File: src/rtl/boot_loader_pkg.sv
// rtl/boot_loader_pkg.sv - shared state encoding and SPM bus constants for the boot loader
package boot_loader_pkg;

  localparam int BL_ADDR_W     = 30;
  localparam int BL_BYTE_CNT_W = 2;

  localparam logic SPM_READ  = 1'b1;
  localparam logic SPM_WRITE = 1'b0;

  typedef enum logic [2:0] {
    BL_IDLE,
    BL_HDR,
    BL_DATA,
    BL_WRITE,
    BL_CHK,
    BL_RUN,
    BL_ERROR
  } bl_state_e;

endpackage

File: src/rtl/boot_loader_if.sv
// rtl/boot_loader_if.sv - byte stream, SPM test port and status signals of the boot loader
interface boot_loader_if;
  import boot_loader_pkg::*;

  logic                 start;
  logic                 rx_valid;
  logic [7:0]           rx_data;
  logic                 rx_ready;
  logic [BL_ADDR_W-1:0] test_spm_addr;
  logic                 test_spm_as_;
  logic                 test_spm_rw;
  logic [31:0]          test_spm_wr_data;
  logic [31:0]          test_spm_rd_data;
  logic                 cpu_en;
  logic                 load_done;
  logic                 load_err;

  modport master (
    output start, rx_valid, rx_data, test_spm_rd_data,
    input  rx_ready, test_spm_addr, test_spm_as_, test_spm_rw, test_spm_wr_data,
    input  cpu_en, load_done, load_err
  );

  modport slave (
    input  start, rx_valid, rx_data, test_spm_rd_data,
    output rx_ready, test_spm_addr, test_spm_as_, test_spm_rw, test_spm_wr_data,
    output cpu_en, load_done, load_err
  );

endinterface

File: src/rtl/boot_loader_byte_assembler.sv
// rtl/boot_loader_byte_assembler.sv - 4-byte little-endian word assembler with word_valid pulse
module boot_loader_byte_assembler
  import boot_loader_pkg::*;
(
  input  logic        i_clk,
  input  logic        i_rst,
  input  logic        i_byte_en,
  input  logic [7:0]  i_byte,
  output logic [31:0] o_word,
  output logic        o_word_valid
);

  logic [23:0]              r_buf;
  logic [BL_BYTE_CNT_W-1:0] r_cnt;

  always_ff @(posedge i_clk or posedge i_rst) begin
    if (i_rst) begin
      r_buf <= '0;
      r_cnt <= '0;
    end else if (i_byte_en) begin
      r_buf <= {i_byte, r_buf[23:8]};
      r_cnt <= r_cnt + BL_BYTE_CNT_W'(1);
    end
  end

  // Word is presented in the cycle its 4th byte is accepted; the caller registers it.
  assign o_word       = {i_byte, r_buf};
  assign o_word_valid = i_byte_en && (r_cnt == '1);

endmodule

File: src/rtl/boot_loader.sv
// rtl/boot_loader.sv - byte-stream program loader into SPM; BOOT_LOADER_CHECKSUM_EN adds an XOR checksum trailer
module boot_loader
  import boot_loader_pkg::*;
#(
  parameter logic [BL_ADDR_W-1:0] BASE_ADDR = '0,
  parameter int                   MAX_WORDS = 4096
) (
  input  logic          i_clk,
  input  logic          i_rst,
  boot_loader_if.slave  io_bus
);

`ifdef BOOT_LOADER_CHECKSUM_EN
  localparam bl_state_e BL_LAST = BL_CHK;
`else
  localparam bl_state_e BL_LAST = BL_RUN;
`endif

  bl_state_e            r_state, w_next;
  logic [31:0]          r_n, r_idx;
  logic                 r_rx_ready, r_as_n, r_rw, r_cpu_en, r_done, r_err;
  logic [BL_ADDR_W-1:0] r_addr;
  logic [31:0]          r_wr_data;
  logic [31:0]          w_word;
  logic                 w_word_valid, w_accept, w_unused;
`ifdef BOOT_LOADER_CHECKSUM_EN
  logic [31:0]          r_xor;
`endif

  assign w_accept = io_bus.rx_valid && r_rx_ready;
  assign w_unused = &{1'b0, io_bus.test_spm_rd_data};

  boot_loader_byte_assembler u_asm (
    .i_clk        (i_clk),
    .i_rst        (i_rst),
    .i_byte_en    (w_accept),
    .i_byte       (io_bus.rx_data),
    .o_word       (w_word),
    .o_word_valid (w_word_valid)
  );

  always_comb begin
    w_next = r_state;
    unique case (r_state)
      BL_IDLE:  if (io_bus.start) w_next = BL_HDR;
      BL_HDR:   if (w_word_valid) begin
                  if (w_word == 32'd0)                   w_next = BL_LAST;
                  else if (w_word > 32'(MAX_WORDS))      w_next = BL_ERROR;
                  else                                   w_next = BL_DATA;
                end
      BL_DATA:  if (w_word_valid) w_next = BL_WRITE;
      BL_WRITE: w_next = (r_idx == r_n - 32'd1) ? BL_LAST : BL_DATA;
`ifdef BOOT_LOADER_CHECKSUM_EN
      BL_CHK:   if (w_word_valid) w_next = (w_word == r_xor) ? BL_RUN : BL_ERROR;
`endif
      BL_RUN:   w_next = BL_RUN;
      BL_ERROR: w_next = BL_ERROR;
      default:  w_next = BL_IDLE;
    endcase
  end

  // Outputs are registered from the next state so they line up with r_state.
  always_ff @(posedge i_clk or posedge i_rst) begin
    if (i_rst) begin
      r_state    <= BL_IDLE;
      r_n        <= '0;
      r_idx      <= '0;
      r_rx_ready <= 1'b0;
      r_as_n     <= 1'b1;
      r_rw       <= SPM_READ;
      r_addr     <= BASE_ADDR;
      r_wr_data  <= '0;
      r_cpu_en   <= 1'b0;
      r_done     <= 1'b0;
      r_err      <= 1'b0;
`ifdef BOOT_LOADER_CHECKSUM_EN
      r_xor      <= '0;
`endif
    end else begin
      r_state    <= w_next;
      r_rx_ready <= (w_next == BL_HDR) || (w_next == BL_DATA) || (w_next == BL_CHK);
      r_as_n     <= (w_next != BL_WRITE);
      r_rw       <= (w_next == BL_WRITE) ? SPM_WRITE : SPM_READ;
      r_cpu_en   <= (w_next == BL_RUN);
      r_done     <= (w_next == BL_RUN);
      r_err      <= (w_next == BL_ERROR);
      if (r_state == BL_HDR && w_word_valid)
        r_n <= w_word;
      if (r_state == BL_DATA && w_word_valid) begin
        r_addr    <= BASE_ADDR + r_idx[BL_ADDR_W-1:0];
        r_wr_data <= w_word;
`ifdef BOOT_LOADER_CHECKSUM_EN
        r_xor     <= r_xor ^ w_word;
`endif
      end
      if (r_state == BL_WRITE)
        r_idx <= r_idx + 32'd1;
    end
  end

  assign io_bus.rx_ready         = r_rx_ready;
  assign io_bus.test_spm_as_     = r_as_n;
  assign io_bus.test_spm_rw      = r_rw;
  assign io_bus.test_spm_addr    = r_addr;
  assign io_bus.test_spm_wr_data = r_wr_data;
  assign io_bus.cpu_en           = r_cpu_en;
  assign io_bus.load_done        = r_done;
  assign io_bus.load_err         = r_err;

endmodule

File: src/flat_wrapper.sv
// flat-port wrapper written by rule: the top's interface ports become plain ports
module boot_loader_flat import boot_loader_pkg::*;
#(
  parameter logic [BL_ADDR_W-1:0] BASE_ADDR = '0,
  parameter int                   MAX_WORDS = 4096
)
  (i_clk, i_rst, io_bus_start, io_bus_rx_valid, io_bus_rx_data, io_bus_test_spm_rd_data, io_bus_rx_ready, io_bus_test_spm_addr, io_bus_test_spm_as_, io_bus_test_spm_rw, io_bus_test_spm_wr_data, io_bus_cpu_en, io_bus_load_done, io_bus_load_err);
  boot_loader_if io_bus_i ();
  input  logic i_clk;
  input  logic i_rst;
  input wire logic [$bits(io_bus_i.start)-1:0] io_bus_start;
  input wire logic [$bits(io_bus_i.rx_valid)-1:0] io_bus_rx_valid;
  input wire logic [$bits(io_bus_i.rx_data)-1:0] io_bus_rx_data;
  input wire logic [$bits(io_bus_i.test_spm_rd_data)-1:0] io_bus_test_spm_rd_data;
  output wire logic [$bits(io_bus_i.rx_ready)-1:0] io_bus_rx_ready;
  output wire logic [$bits(io_bus_i.test_spm_addr)-1:0] io_bus_test_spm_addr;
  output wire logic [$bits(io_bus_i.test_spm_as_)-1:0] io_bus_test_spm_as_;
  output wire logic [$bits(io_bus_i.test_spm_rw)-1:0] io_bus_test_spm_rw;
  output wire logic [$bits(io_bus_i.test_spm_wr_data)-1:0] io_bus_test_spm_wr_data;
  output wire logic [$bits(io_bus_i.cpu_en)-1:0] io_bus_cpu_en;
  output wire logic [$bits(io_bus_i.load_done)-1:0] io_bus_load_done;
  output wire logic [$bits(io_bus_i.load_err)-1:0] io_bus_load_err;
  assign io_bus_i.start = io_bus_start;
  assign io_bus_i.rx_valid = io_bus_rx_valid;
  assign io_bus_i.rx_data = io_bus_rx_data;
  assign io_bus_i.test_spm_rd_data = io_bus_test_spm_rd_data;
  assign io_bus_rx_ready = io_bus_i.rx_ready;
  assign io_bus_test_spm_addr = io_bus_i.test_spm_addr;
  assign io_bus_test_spm_as_ = io_bus_i.test_spm_as_;
  assign io_bus_test_spm_rw = io_bus_i.test_spm_rw;
  assign io_bus_test_spm_wr_data = io_bus_i.test_spm_wr_data;
  assign io_bus_cpu_en = io_bus_i.cpu_en;
  assign io_bus_load_done = io_bus_i.load_done;
  assign io_bus_load_err = io_bus_i.load_err;
  boot_loader #(.BASE_ADDR(BASE_ADDR), .MAX_WORDS(MAX_WORDS)) u_core (.i_clk(i_clk), .i_rst(i_rst), .io_bus(io_bus_i));
endmodule
File: config.mk
export PLATFORM = ihp-sg13g2
export DESIGN_NAME = boot_loader_flat
export DESIGN_NICKNAME = d
export VERILOG_FILES = /design/src/rtl/boot_loader_pkg.sv /design/src/rtl/boot_loader_if.sv /design/src/rtl/boot_loader_byte_assembler.sv /design/src/rtl/boot_loader.sv /design/src/flat_wrapper.sv
export SDC_FILE = /design/constraint.sdc
export NUM_CORES = 1
export LEC_CHECK = 0
export BUFFER_PORTS_ARGS = -buffer_cell sg13g2_buf_4
export CAP_MARGIN = 25
export CORE_MARGIN = 20
export CORE_UTILIZATION = 57
export DETAILED_ROUTE_END_ITERATION = 16
export PLACE_DENSITY = 0.82
export SKIP_LAST_GASP = 1
export SYNTH_ARGS = -nofsm -noshare
export SYNTH_HDL_FRONTEND = slang
export SYNTH_SLANG_ARGS = --single-unit
File: constraint.sdc
create_clock -name i_clk -period 4.22 [get_ports i_clk]
set_input_delay 0.844 -clock i_clk [delete_from_list [all_inputs] [get_ports i_clk]]
set_output_delay 0.844 -clock i_clk [all_outputs]
set_load 0.005 [all_outputs]
==> flow_summary_export.csv, run 1 <==
group,metric,value,unit
run_status,run_status,"finished, violations left",
run_status,failing_checks,"fanout limit",
critical_path,worst_ep_arrival_time,2400,ps
floorplan,row_count,40,
critical_path,endpoint_kind,"flip-flop",
critical_path,critical_path_peak_fanout,6,
clock_network,tritoncts.num_buffers,49,
synthesis,yosys-top-cells-area,"dfrbpq_1 58%, mux2_1 17%, xnor2_1 4.5%",
clock_network,htree_levels,5,
global_routing,grt_pass1_wl,36.1,mm
synthesis,syn_avg_cell_area,22.1,um2
detailed_routing,wl_per_cell,30.7,um
detailed_routing,vias_per_cell,6.73,
timing,clock_skew,6.81,ps
global_routing,grt_use_metal2,19.9,%
timing,timing.final.setup_violations,0,
floorplan,initial_core_util,58.2,%
critical_path,cp-startpoint,"u_core.r_state[1]",
clock_network,clk_pin_slew_worst_paths,30,ps
synthesis,synth-seq-area-share,57.7,%
floorplan,die_h,194,um
synthesis,netlist_area,13500,um2
detailed_routing,first_drt_iteration_drcs,294,
clock_network,post_cts.repair.setup_buffers,0,
place,placed_area,14600,um2
synthesis,synth.ff_latch_count,159,
floorplan,core,23200,um2
detailed_routing,total_wire_length,22.8,mm
synthesis,synthDistinctLibCells,30,
timing,setup_repair_after_global_routing_missed_its_margin,"false",
floorplan,floorplan.io_pins,112,
run,cap_viol_max_count,0,
floorplan,die_outline_area,37600,um2
power_and_ir_drop,p_leak,586,nW
power_and_ir_drop,design_power_total,0.00559,W
place,place.gp.congestion,0.537,
global_routing,antenna_found_initial,0,
timing,setup_total_negative_slack,0,ps
global_routing,metal4_track_demand_over_resource,0.396,%
clock_network,clkLatencyLatePin,370,ps
timing,final_max_tran_viols,0,
global_routing,grt_start_max_net_pins,17,
detailed_routing,final_antenna_net_count,0,
detailed_routing,drc,0,
clock_network,cts_tree,"done",
layout,area_overhead_of_the_layout_relative_to_synthesis,19.6,%
global_routing,grtUsagemetal3,13.8,%
layout,layout.cell_area.non_filler,16200,um2
timing,finalWorstPathRequiredPeriod,2150,ps
global_routing,grt_pass1_vias,5214,
clock_network,cts_repair_resize_count,0,
global_routing,global_route.usage.total,8.35,%
layout,layout-drive-gt1-share,18.2,%
synthesis,synth.net_count,654,
critical_path,worst_r2r_startpoint,"u_core.r_state[1]",
critical_path,setup.worst_path.class,"reg2reg",
detailed_routing,num_vias,4987,
layout,fillCellCount,965,
hold_path,hold_crit_path_type,"reg2reg",
synthesis,yosysTopAreaCell,"dfrbpq_1",
clock_network,hold_buffers,0,
clock_network,cts-root-buf,"buf_8",
global_routing,gr-total-overflow,0,
timing,worst_pin_slew,394,ps
critical_path,ff2ff_setup_slack,2070,ps
synthesis,synth-warning-count,1,
clock_network,clock-sinks,159,
layout,antenna-diode-count,0,
power_and_ir_drop,vdd.ir_drop.worst,0.00860,V
detailed_routing,drtPass1Iterations,4,
power_and_ir_drop,power.density,346,nW/um2
layout,utilization,69.5,%
layout,num-nets-final,786,
clock_network,clockBufferDepth,3,
place,post-dp-hpwl,16.9,mm
timing,max_slew_headroom_at_the_worst_pin,84.3,%
timing,maxClockFrequency,465,MHz
global_routing,globalRoute.busiestLayer,"Metal2",
timing,min_period_over_period,51.0,%
synthesis,postSynthCellCount,610,
floorplan,taps,0,
hold_path,hold_path_startpoint,"u_core.u_asm.r_cnt[1]",
floorplan,die_x,194,um
place,port-buffer-count,79,
timing,number_of_max_fanout_violations_in_the_final_report,1,
critical_path,worst_setup_path_start_kind,"flip-flop",
critical_path,critical_path_required,4470,ps
timing,final-hold-violation-count,0,
synthesis,yosys.area.top_type_share,57.7,%
==> cell usage after synthesis, drive strengths merged <==
master,instances
nor2,18
or2,6
nand2b,5
and2,8
nand2,21
a21oi,8
a21o,3
o21ai,15
and3,11
a22oi,5
a221oi,1
nor2b,16
mux2,126
and4,2
nand3b,8
or4,6
dfrbpq,159
nor4,24
nor3,14
xor2,25
or3,3
xnor2,42
inv,13
nand3,14
buf,43
nand4,14
==> registers in the layout, indices dropped and copies added, names as in the netlist <==
signal                          flops
u_core.io_bus.load_err              1
u_core.r_idx                       32
u_core.io_bus.test_spm_addr        30
u_core.io_bus.test_spm_as_          1
u_core.r_n                         32
u_core.u_asm.r_buf                 24
u_core.u_asm.r_cnt                  2
u_core.io_bus.rx_ready              1
u_core.r_state                      3
u_core.io_bus.test_spm_wr_data     32
u_core.io_bus.cpu_en                1
==> placed cells by master, fill, tap and decap left out, drive strengths merged <==
cell type | Yosys | final
a21o | 3 | 3
a21oi | 8 | 8
a221oi | 1 | 1
a22oi | 5 | 5
and2 | 8 | 8
and3 | 11 | 11
and4 | 2 | 2
buf | 43 | 173
dfrbpq | 159 | 159
inv | 13 | 14
mux2 | 126 | 126
nand2 | 21 | 21
nand2b | 5 | 5
nand3 | 14 | 14
nand3b | 8 | 8
nand4 | 14 | 14
nor2 | 18 | 18
nor2b | 16 | 16
nor3 | 14 | 14
nor4 | 24 | 24
o21ai | 15 | 15
or2 | 6 | 6
or3 | 3 | 3
or4 | 6 | 6
xnor2 | 42 | 42
xor2 | 25 | 25
==> cells by family (layout without fill, tap and decap cells) <==
| group | Yosys count | in the layout | share of synthesized area, % |
|---|---|---|---|
| xor+xnor | 67 | 67 | 7.20 |
| buf+inv | 56 | 187 | 3.04 |
| flops | 159 | 159 | 57.7 |
| simple gates | 170 | 170 | 12.8 |
| compound gates | 32 | 32 | 2.34 |
| mux | 126 | 126 | 16.9 |
==> through the flow <==
step,hold slack (ps),std cells,worst slack (ps)
final,282,741,2070
after global routing,292,741,1880
after CTS,282,741,2060
after detailed placement,272,691,1700
after global placement,269,691,1730
after floorplan,258,610,462
==> worst paths after layout <==
check	to	depth (start not counted)
setup reg to reg	u_core.r_idx[31]	7
hold / removal	u_core.u_asm.r_cnt[1]	1
max in group asynchronous	u_core.io_bus.test_spm_addr[23]	6
hold reg to reg	u_core.u_asm.r_cnt[1]	1
setup / recovery	u_core.r_idx[31]	7
min in group asynchronous	u_core.io_bus.test_spm_wr_data[4]	2
==> where the power goes <==
part	switching, W	total [W]	internal [W]
clock	0.000493	0.00162	0.00112
combinational	0.000377	0.000974	0.000597
sequential	0.000331	0.00300	0.00267
==> worst max-delay path, cell delays in order (launching register included) <==
cell and delay [ps]:
dfrbpq_1 250, nand3b_1 340, nor4_2 250, nand4_1 380, or3_1 270, nor3_2 220
nand4_1 190, xnor2_1 120
==> per-layer routing <==
metal,wire length (um),part of all wire (%)
Metal4,770,3.4
Metal3,10400,46
Metal2,11600,51
Metal5,0,0
==> area by class of cell <==
class                           instances  area (um2)  share of cell area [%]
Clock buffer                           49        1500                    9.31
Clock inverter                          1        5.44                  0.0337
Inverter                               13        70.8                   0.438
Multi-Input combinational cell        395        5310                    32.9
Sequential cell                       159        7790                    48.2
Timing Repair Buffer                  124        1470                    9.12
No activity file was read; power rests on OpenSTA's default activity.
==> run 2: changes to the inputs <==
==> constraint.sdc (replaced) <==
create_clock -name i_clk -period 2.1 [get_ports i_clk]
set_input_delay 0.42 -clock i_clk [delete_from_list [all_inputs] [get_ports i_clk]]
set_output_delay 0.42 -clock i_clk [all_outputs]
set_load 0.005 [all_outputs]
==> flow_summary_export.csv, run 2 (synthesized netlist as in run 1, its figures left out) <==
group,metric,value,unit
layout,area_overhead_of_the_layout_relative_to_synthesis,20.1,%
timing,number_of_max_fanout_violations_in_the_final_report,1,
clock_network,clk_pin_slew_worst_paths,30,ps
run,cap_viol_max_count,0,
place,placed_area,14700,um2
timing,finalWorstPathRequiredPeriod,1920,ps
global_routing,gr-total-overflow,0,
clock_network,cts_repair_resize_count,0,
detailed_routing,total_wire_length,22.9,mm
floorplan,taps,0,
clock_network,post_cts.repair.setup_buffers,0,
floorplan,die_h,194,um
power_and_ir_drop,p_leak,584,nW
timing,timing.final.setup_violations,0,
layout,layout-drive-gt1-share,18.7,%
critical_path,cp-startpoint,"u_core.r_n[1]",
critical_path,worst_setup_path_start_kind,"flip-flop",
timing,worst_hold_margin,264,ps
floorplan,row_count,40,
clock_network,cts-root-buf,"buf_8",
global_routing,grt_pass1_wl,36.0,mm
clock_network,cts_tree,"done",
power_and_ir_drop,power.density,692,nW/um2
global_routing,grt_start_max_net_pins,17,
clock_network,tritoncts.num_buffers,49,
hold_path,whs_path_depth,2,
hold_path,hold_path_startpoint,"io_bus_rx_data[3]",
floorplan,initial_core_util,58.2,%
timing,setup_total_negative_slack,0,ps
layout,layout.cells.most_common,"dfrbpq_1",
detailed_routing,metal3_routed_length,10.3,mm
detailed_routing,num_vias,4934,
place,setup_slack_after_placement,245,ps
run_status,run_status,"finished, violations left",
critical_path,critical_path_peak_fanout,8,
floorplan,die_x,194,um
detailed_routing,detailroute.wirelength.metal4,670,um
clock_network,clockBufferDepth,3,
layout,num-nets-final,794,
layout,antenna-diode-count,0,
floorplan,core,23200,um2
timing,worst_pin_slew,289,ps
timing,setup_repair_after_global_routing_missed_its_margin,"false",
global_routing,antenna_found_initial,0,
clock_network,clock-sinks,159,
detailed_routing,routedLengthmetal2,11.9,mm
place,port-buffer-count,79,
run_status,failing_checks,"fanout limit",
timing,final_max_tran_viols,0,
power_and_ir_drop,vdd.ir_drop.worst,0.00806,V
detailed_routing,drtPass1Iterations,4,
clock_network,hold_buffers,0,
layout,most-common-layout-cells,"159 x dfrbpq_1, 126 x mux2_1, 80 x buf_4",
critical_path,worst_r2r_startpoint,"u_core.r_n[1]",
timing,clock_skew,5.63,ps
hold_path,hold_crit_path_type,"in2reg",
critical_path,endpoint_kind,"flip-flop",
global_routing,grt_pass1_vias,5236,
place,dp_cells,699,
floorplan,floorplan.io_pins,112,
timing,finalWorstSetupSlack,178,ps
detailed_routing,wl_per_cell,30.6,um
clock_network,clkLatencyLatePin,370,ps
timing,min_period_over_period,91.5,%
layout,layoutNonFillerInstCount,749,
global_routing,global_route.usage.total,8.39,%
critical_path,setup.worst_path.class,"reg2reg",
detailed_routing,vias_per_cell,6.59,
detailed_routing,drc,0,
timing,max_slew_headroom_at_the_worst_pin,88.5,%
critical_path,timing.reg2reg.worst_path_depth,7,
floorplan,die_outline_area,37600,um2
place,post-dp-hpwl,17.0,mm
detailed_routing,final_antenna_net_count,0,
critical_path,critical_path_required,2310,ps
critical_path,worst_ep_arrival_time,2140,ps
layout,layout.cell_area.non_filler,16200,um2
timing,maxClockFrequency,520,MHz
timing,final-hold-violation-count,0,
place,place.gp.congestion,0.522,
detailed_routing,first_drt_iteration_drcs,254,
clock_network,htree_levels,5,
run 2: metrics by stage:
step	total power [W]	util [%]
after global routing	0.0117	69.9
after global placement	0.00789	63.4
final	0.0112	69.9
after CTS	0.0113	69.9
after floorplan	0.00717	-
after detailed placement	0.00799	63.4
run 2: path summary, 6_finish.rpt:
| kind | to | slack (ps) |
|---|---|---|
| max in group asynchronous | u_core.io_bus.test_spm_addr[23] | 1170 |
| setup / recovery | u_core.io_bus.cpu_en | 180 |
| hold reg to reg | u_core.u_asm.r_cnt[0] | 280 |
| setup reg to reg | u_core.io_bus.cpu_en | 180 |
| hold / removal | u_core.r_n[27] | 260 |
| min in group asynchronous | u_core.io_bus.test_spm_wr_data[10] | 340 |
run 2: report_power, final:
group          internal (W)  switching (W)
sequential          0.00537       0.000675
clock               0.00226       0.000966
combinational       0.00121       0.000749
total               0.00883        0.00239
run 2: worst max-delay path: stages, from the launching register on:
cell      delay (ps)
dfrbpq_1         210
or4_1            260
or4_1            330
or4_1            260
mux2_1           150
a22oi_1          200
nand3_1          200
o21ai_1          160
run 2: metal layers:
metal	up-vias	track usage [%]	part of all wire (%)
Metal5	-	0	0.074
Metal4	3	0.0600	2.9
Metal3	111	13.7	45
Metal2	2262	20.6	52
Metal1	2558	-	-
run 2: cell type report:
class                           instances  area (um2)
Clock buffer                           49        1500
Clock inverter                          1        5.44
Fill cell                             931        7000
Inverter                               13        72.6
Multi-Input combinational cell        395        5310
Sequential cell                       159        7790
Timing Repair Buffer                  132        1540
==> run 3: changes to the inputs <==
--- a/config.mk
+++ b/config.mk
@@ -11,7 +11,10 @@
 export CORE_UTILIZATION = 57
 export DETAILED_ROUTE_END_ITERATION = 16
 export PLACE_DENSITY = 0.82
+export RECOVER_POWER = 50
+export SETUP_SLACK_MARGIN = 0.15
 export SKIP_LAST_GASP = 1
 export SYNTH_ARGS = -nofsm -noshare
 export SYNTH_HDL_FRONTEND = slang
 export SYNTH_SLANG_ARGS = --single-unit
+export TNS_END_PERCENT = 5
==> flow_summary_export.csv, run 3 (synthesized netlist as in run 1, its figures left out) <==
group,metric,value,unit
critical_path,setup.worst_path.class,"reg2reg",
detailed_routing,wl_per_cell,30.0,um
clock_network,hold_buffers,0,
power_and_ir_drop,p_leak,578,nW
global_routing,grt_pass1_vias,5283,
detailed_routing,detailroute.wirelength.metal4,945,um
critical_path,critical_path_peak_fanout,8,
clock_network,tritoncts.num_buffers,49,
detailed_routing,total_wire_length,22.7,mm
detailed_routing,routedLengthmetal2,11.7,mm
detailed_routing,num_vias,4907,
global_routing,global_route.usage.total,8.32,%
place,port-buffer-count,79,
floorplan,row_count,40,
clock_network,clockBufferDepth,3,
timing,number_of_max_fanout_violations_in_the_final_report,1,
detailed_routing,final_antenna_net_count,0,
layout,area_overhead_of_the_layout_relative_to_synthesis,20.5,%
timing,setup_total_negative_slack,0,ps
clock_network,clk_pin_slew_worst_paths,30,ps
detailed_routing,drtPass1Iterations,4,
critical_path,endpoint_kind,"flip-flop",
floorplan,taps,0,
layout,layout-drive-gt1-share,18.0,%
layout,layout.cells.most_common,"dfrbpq_1",
power_and_ir_drop,power.density,690,nW/um2
global_routing,antenna_found_initial,0,
place,post-dp-hpwl,16.8,mm
run,cap_viol_max_count,0,
floorplan,floorplan.io_pins,112,
layout,antenna-diode-count,0,
power_and_ir_drop,vdd.ir_drop.worst,0.00761,V
critical_path,cp_slowest_stage_delay,290,ps
floorplan,initial_core_util,58.2,%
global_routing,grt_pass1_wl,35.5,mm
critical_path,critical_path_required,2330,ps
timing,worst_pin_slew,295,ps
critical_path,worst_r2r_startpoint,"u_core.r_n[1]",
critical_path,worst_ep_arrival_time,2050,ps
run_status,failing_checks,"fanout limit",
detailed_routing,metal3_routed_length,9.97,mm
timing,finalWorstPathRequiredPeriod,1830,ps
clock_network,cts-root-buf,"buf_8",
layout,num-nets-final,801,
global_routing,grt_start_max_net_pins,17,
layout,most-common-layout-cells,"159 x dfrbpq_1, 126 x mux2_1, 77 x buf_4",
floorplan,core,23200,um2
timing,setup_repair_after_global_routing_missed_its_margin,"true",
layout,layoutNonFillerInstCount,756,
run_status,run_status,"finished, violations left",
floorplan,die_outline_area,37600,um2
clock_network,clock-sinks,159,
floorplan,die_h,194,um
timing,clock_skew,5.69,ps
timing,final_max_tran_viols,0,
critical_path,critical_path.top_delay_family,"simple AND/OR/NAND/NOR gates",
timing,final-hold-violation-count,0,
timing,timing.final.setup_violations,0,
timing,maxClockFrequency,548,MHz
clock_network,clkLatencyLatePin,370,ps
detailed_routing,drc,0,
timing,min_period_over_period,86.9,%
hold_path,hold_path_startpoint,"io_bus_rx_data[5]",
critical_path,cp-startpoint,"u_core.r_n[1]",
clock_network,cts_tree,"done",
place,place.gp.congestion,0.517,
place,dp_cells,702,
critical_path,worst_setup_path_start_kind,"flip-flop",
detailed_routing,first_drt_iteration_drcs,305,
critical_path,timing.critical_path.slowest_stage_cell,"nor4_1",
clock_network,htree_levels,5,
critical_path,path_buf_inv,1,
floorplan,die_x,194,um
critical_path,worstPathCellList,"or4_1, buf_2, nor3_2, nand3b_1, xnor2_1, nand4_1, nor4_1, a21oi_1",
detailed_routing,vias_per_cell,6.49,
timing,max_slew_headroom_at_the_worst_pin,88.2,%
global_routing,gr-total-overflow,0,
layout,fillCellCount,951,
hold_path,hold_crit_path_type,"in2reg",
## run 3: cell count changes in the layout (fill, tap and decap cells not counted)
cell           before  now
dlygate4sd2_1       0    3
inv_2               1    0
buf_4              80   77
buf_1              49   56
inv_1              13   14
## run 3: worst register-to-register path, stage by stage, from the launching register on
cell and delay (ps):
dfrbpq_1 210, or4_1 270, buf_2 150, nor3_2 180
nand3b_1 150, xnor2_1 130, nand4_1 170, nor4_1 290
a21oi_1 140
## run 3: timing repair
item | in CTS | in global routing
gates resized for setup | 0 | 1
hold endpoints to repair | 0 | 0
setup endpoints to repair | 0 | 6
setup buffers | 0 | 4
## run 3: worst paths after layout
kind                                              endpoint  depth (start not counted)  slack [ps]
max                                 u_core.io_bus.rx_ready                          8         270
min                                         u_core.r_n[29]                          2         260
max reg2reg                         u_core.io_bus.rx_ready                          8         270
min reg2reg                          u_core.u_asm.r_cnt[0]                          1         290
max in group asynchronous  u_core.io_bus.test_spm_addr[26]                          5         720
min in group asynchronous                  u_core.r_idx[3]                          2         650
## run 3: metrics by stage
stage / util, % / total power [W] / setup slack [ps] / hold WS [ps] / area (um2)
floorplan: - / 0.00716 / 516 / 258 / 13500
finish: 70.1 / 0.0112 / 275 / 258 / 16300
global placement: 63.5 / 0.00790 / 262 / 270 / 14700
global route: 70.1 / 0.0117 / 146 / 224 / 16300
CTS: 70.0 / 0.0113 / 179 / 239 / 16200
detailed placement: 63.5 / 0.00800 / 225 / 274 / 14700
## run 3: final cells by class
cell class	count	area, um2	area share, %
clock buffer	49	1500	9.24
clock inverter	1	5.44	0.0335
inverter	13	70.8	0.435
multi-input combinational	395	5310	32.6
sequential	159	7790	47.9
timing repair buffer	139	1590	9.80
## run 3: routing by layer
| layer | up-vias | part of all wire (%) | global-route usage [%] |
|---|---|---|---|
| Metal3 | 134 | 44 | 13.3 |
| Metal2 | 2197 | 52 | 19.9 |
| Metal5 | - | 0.16 | 0 |
| Metal1 | 2570 | - | - |
| Metal4 | 6 | 4.2 | 0.888 |
## run 3: report_power, final
group	switching, W	internal (W)
logic	0.000747	0.00121
registers	0.000664	0.00537
clock network	0.000976	0.00226
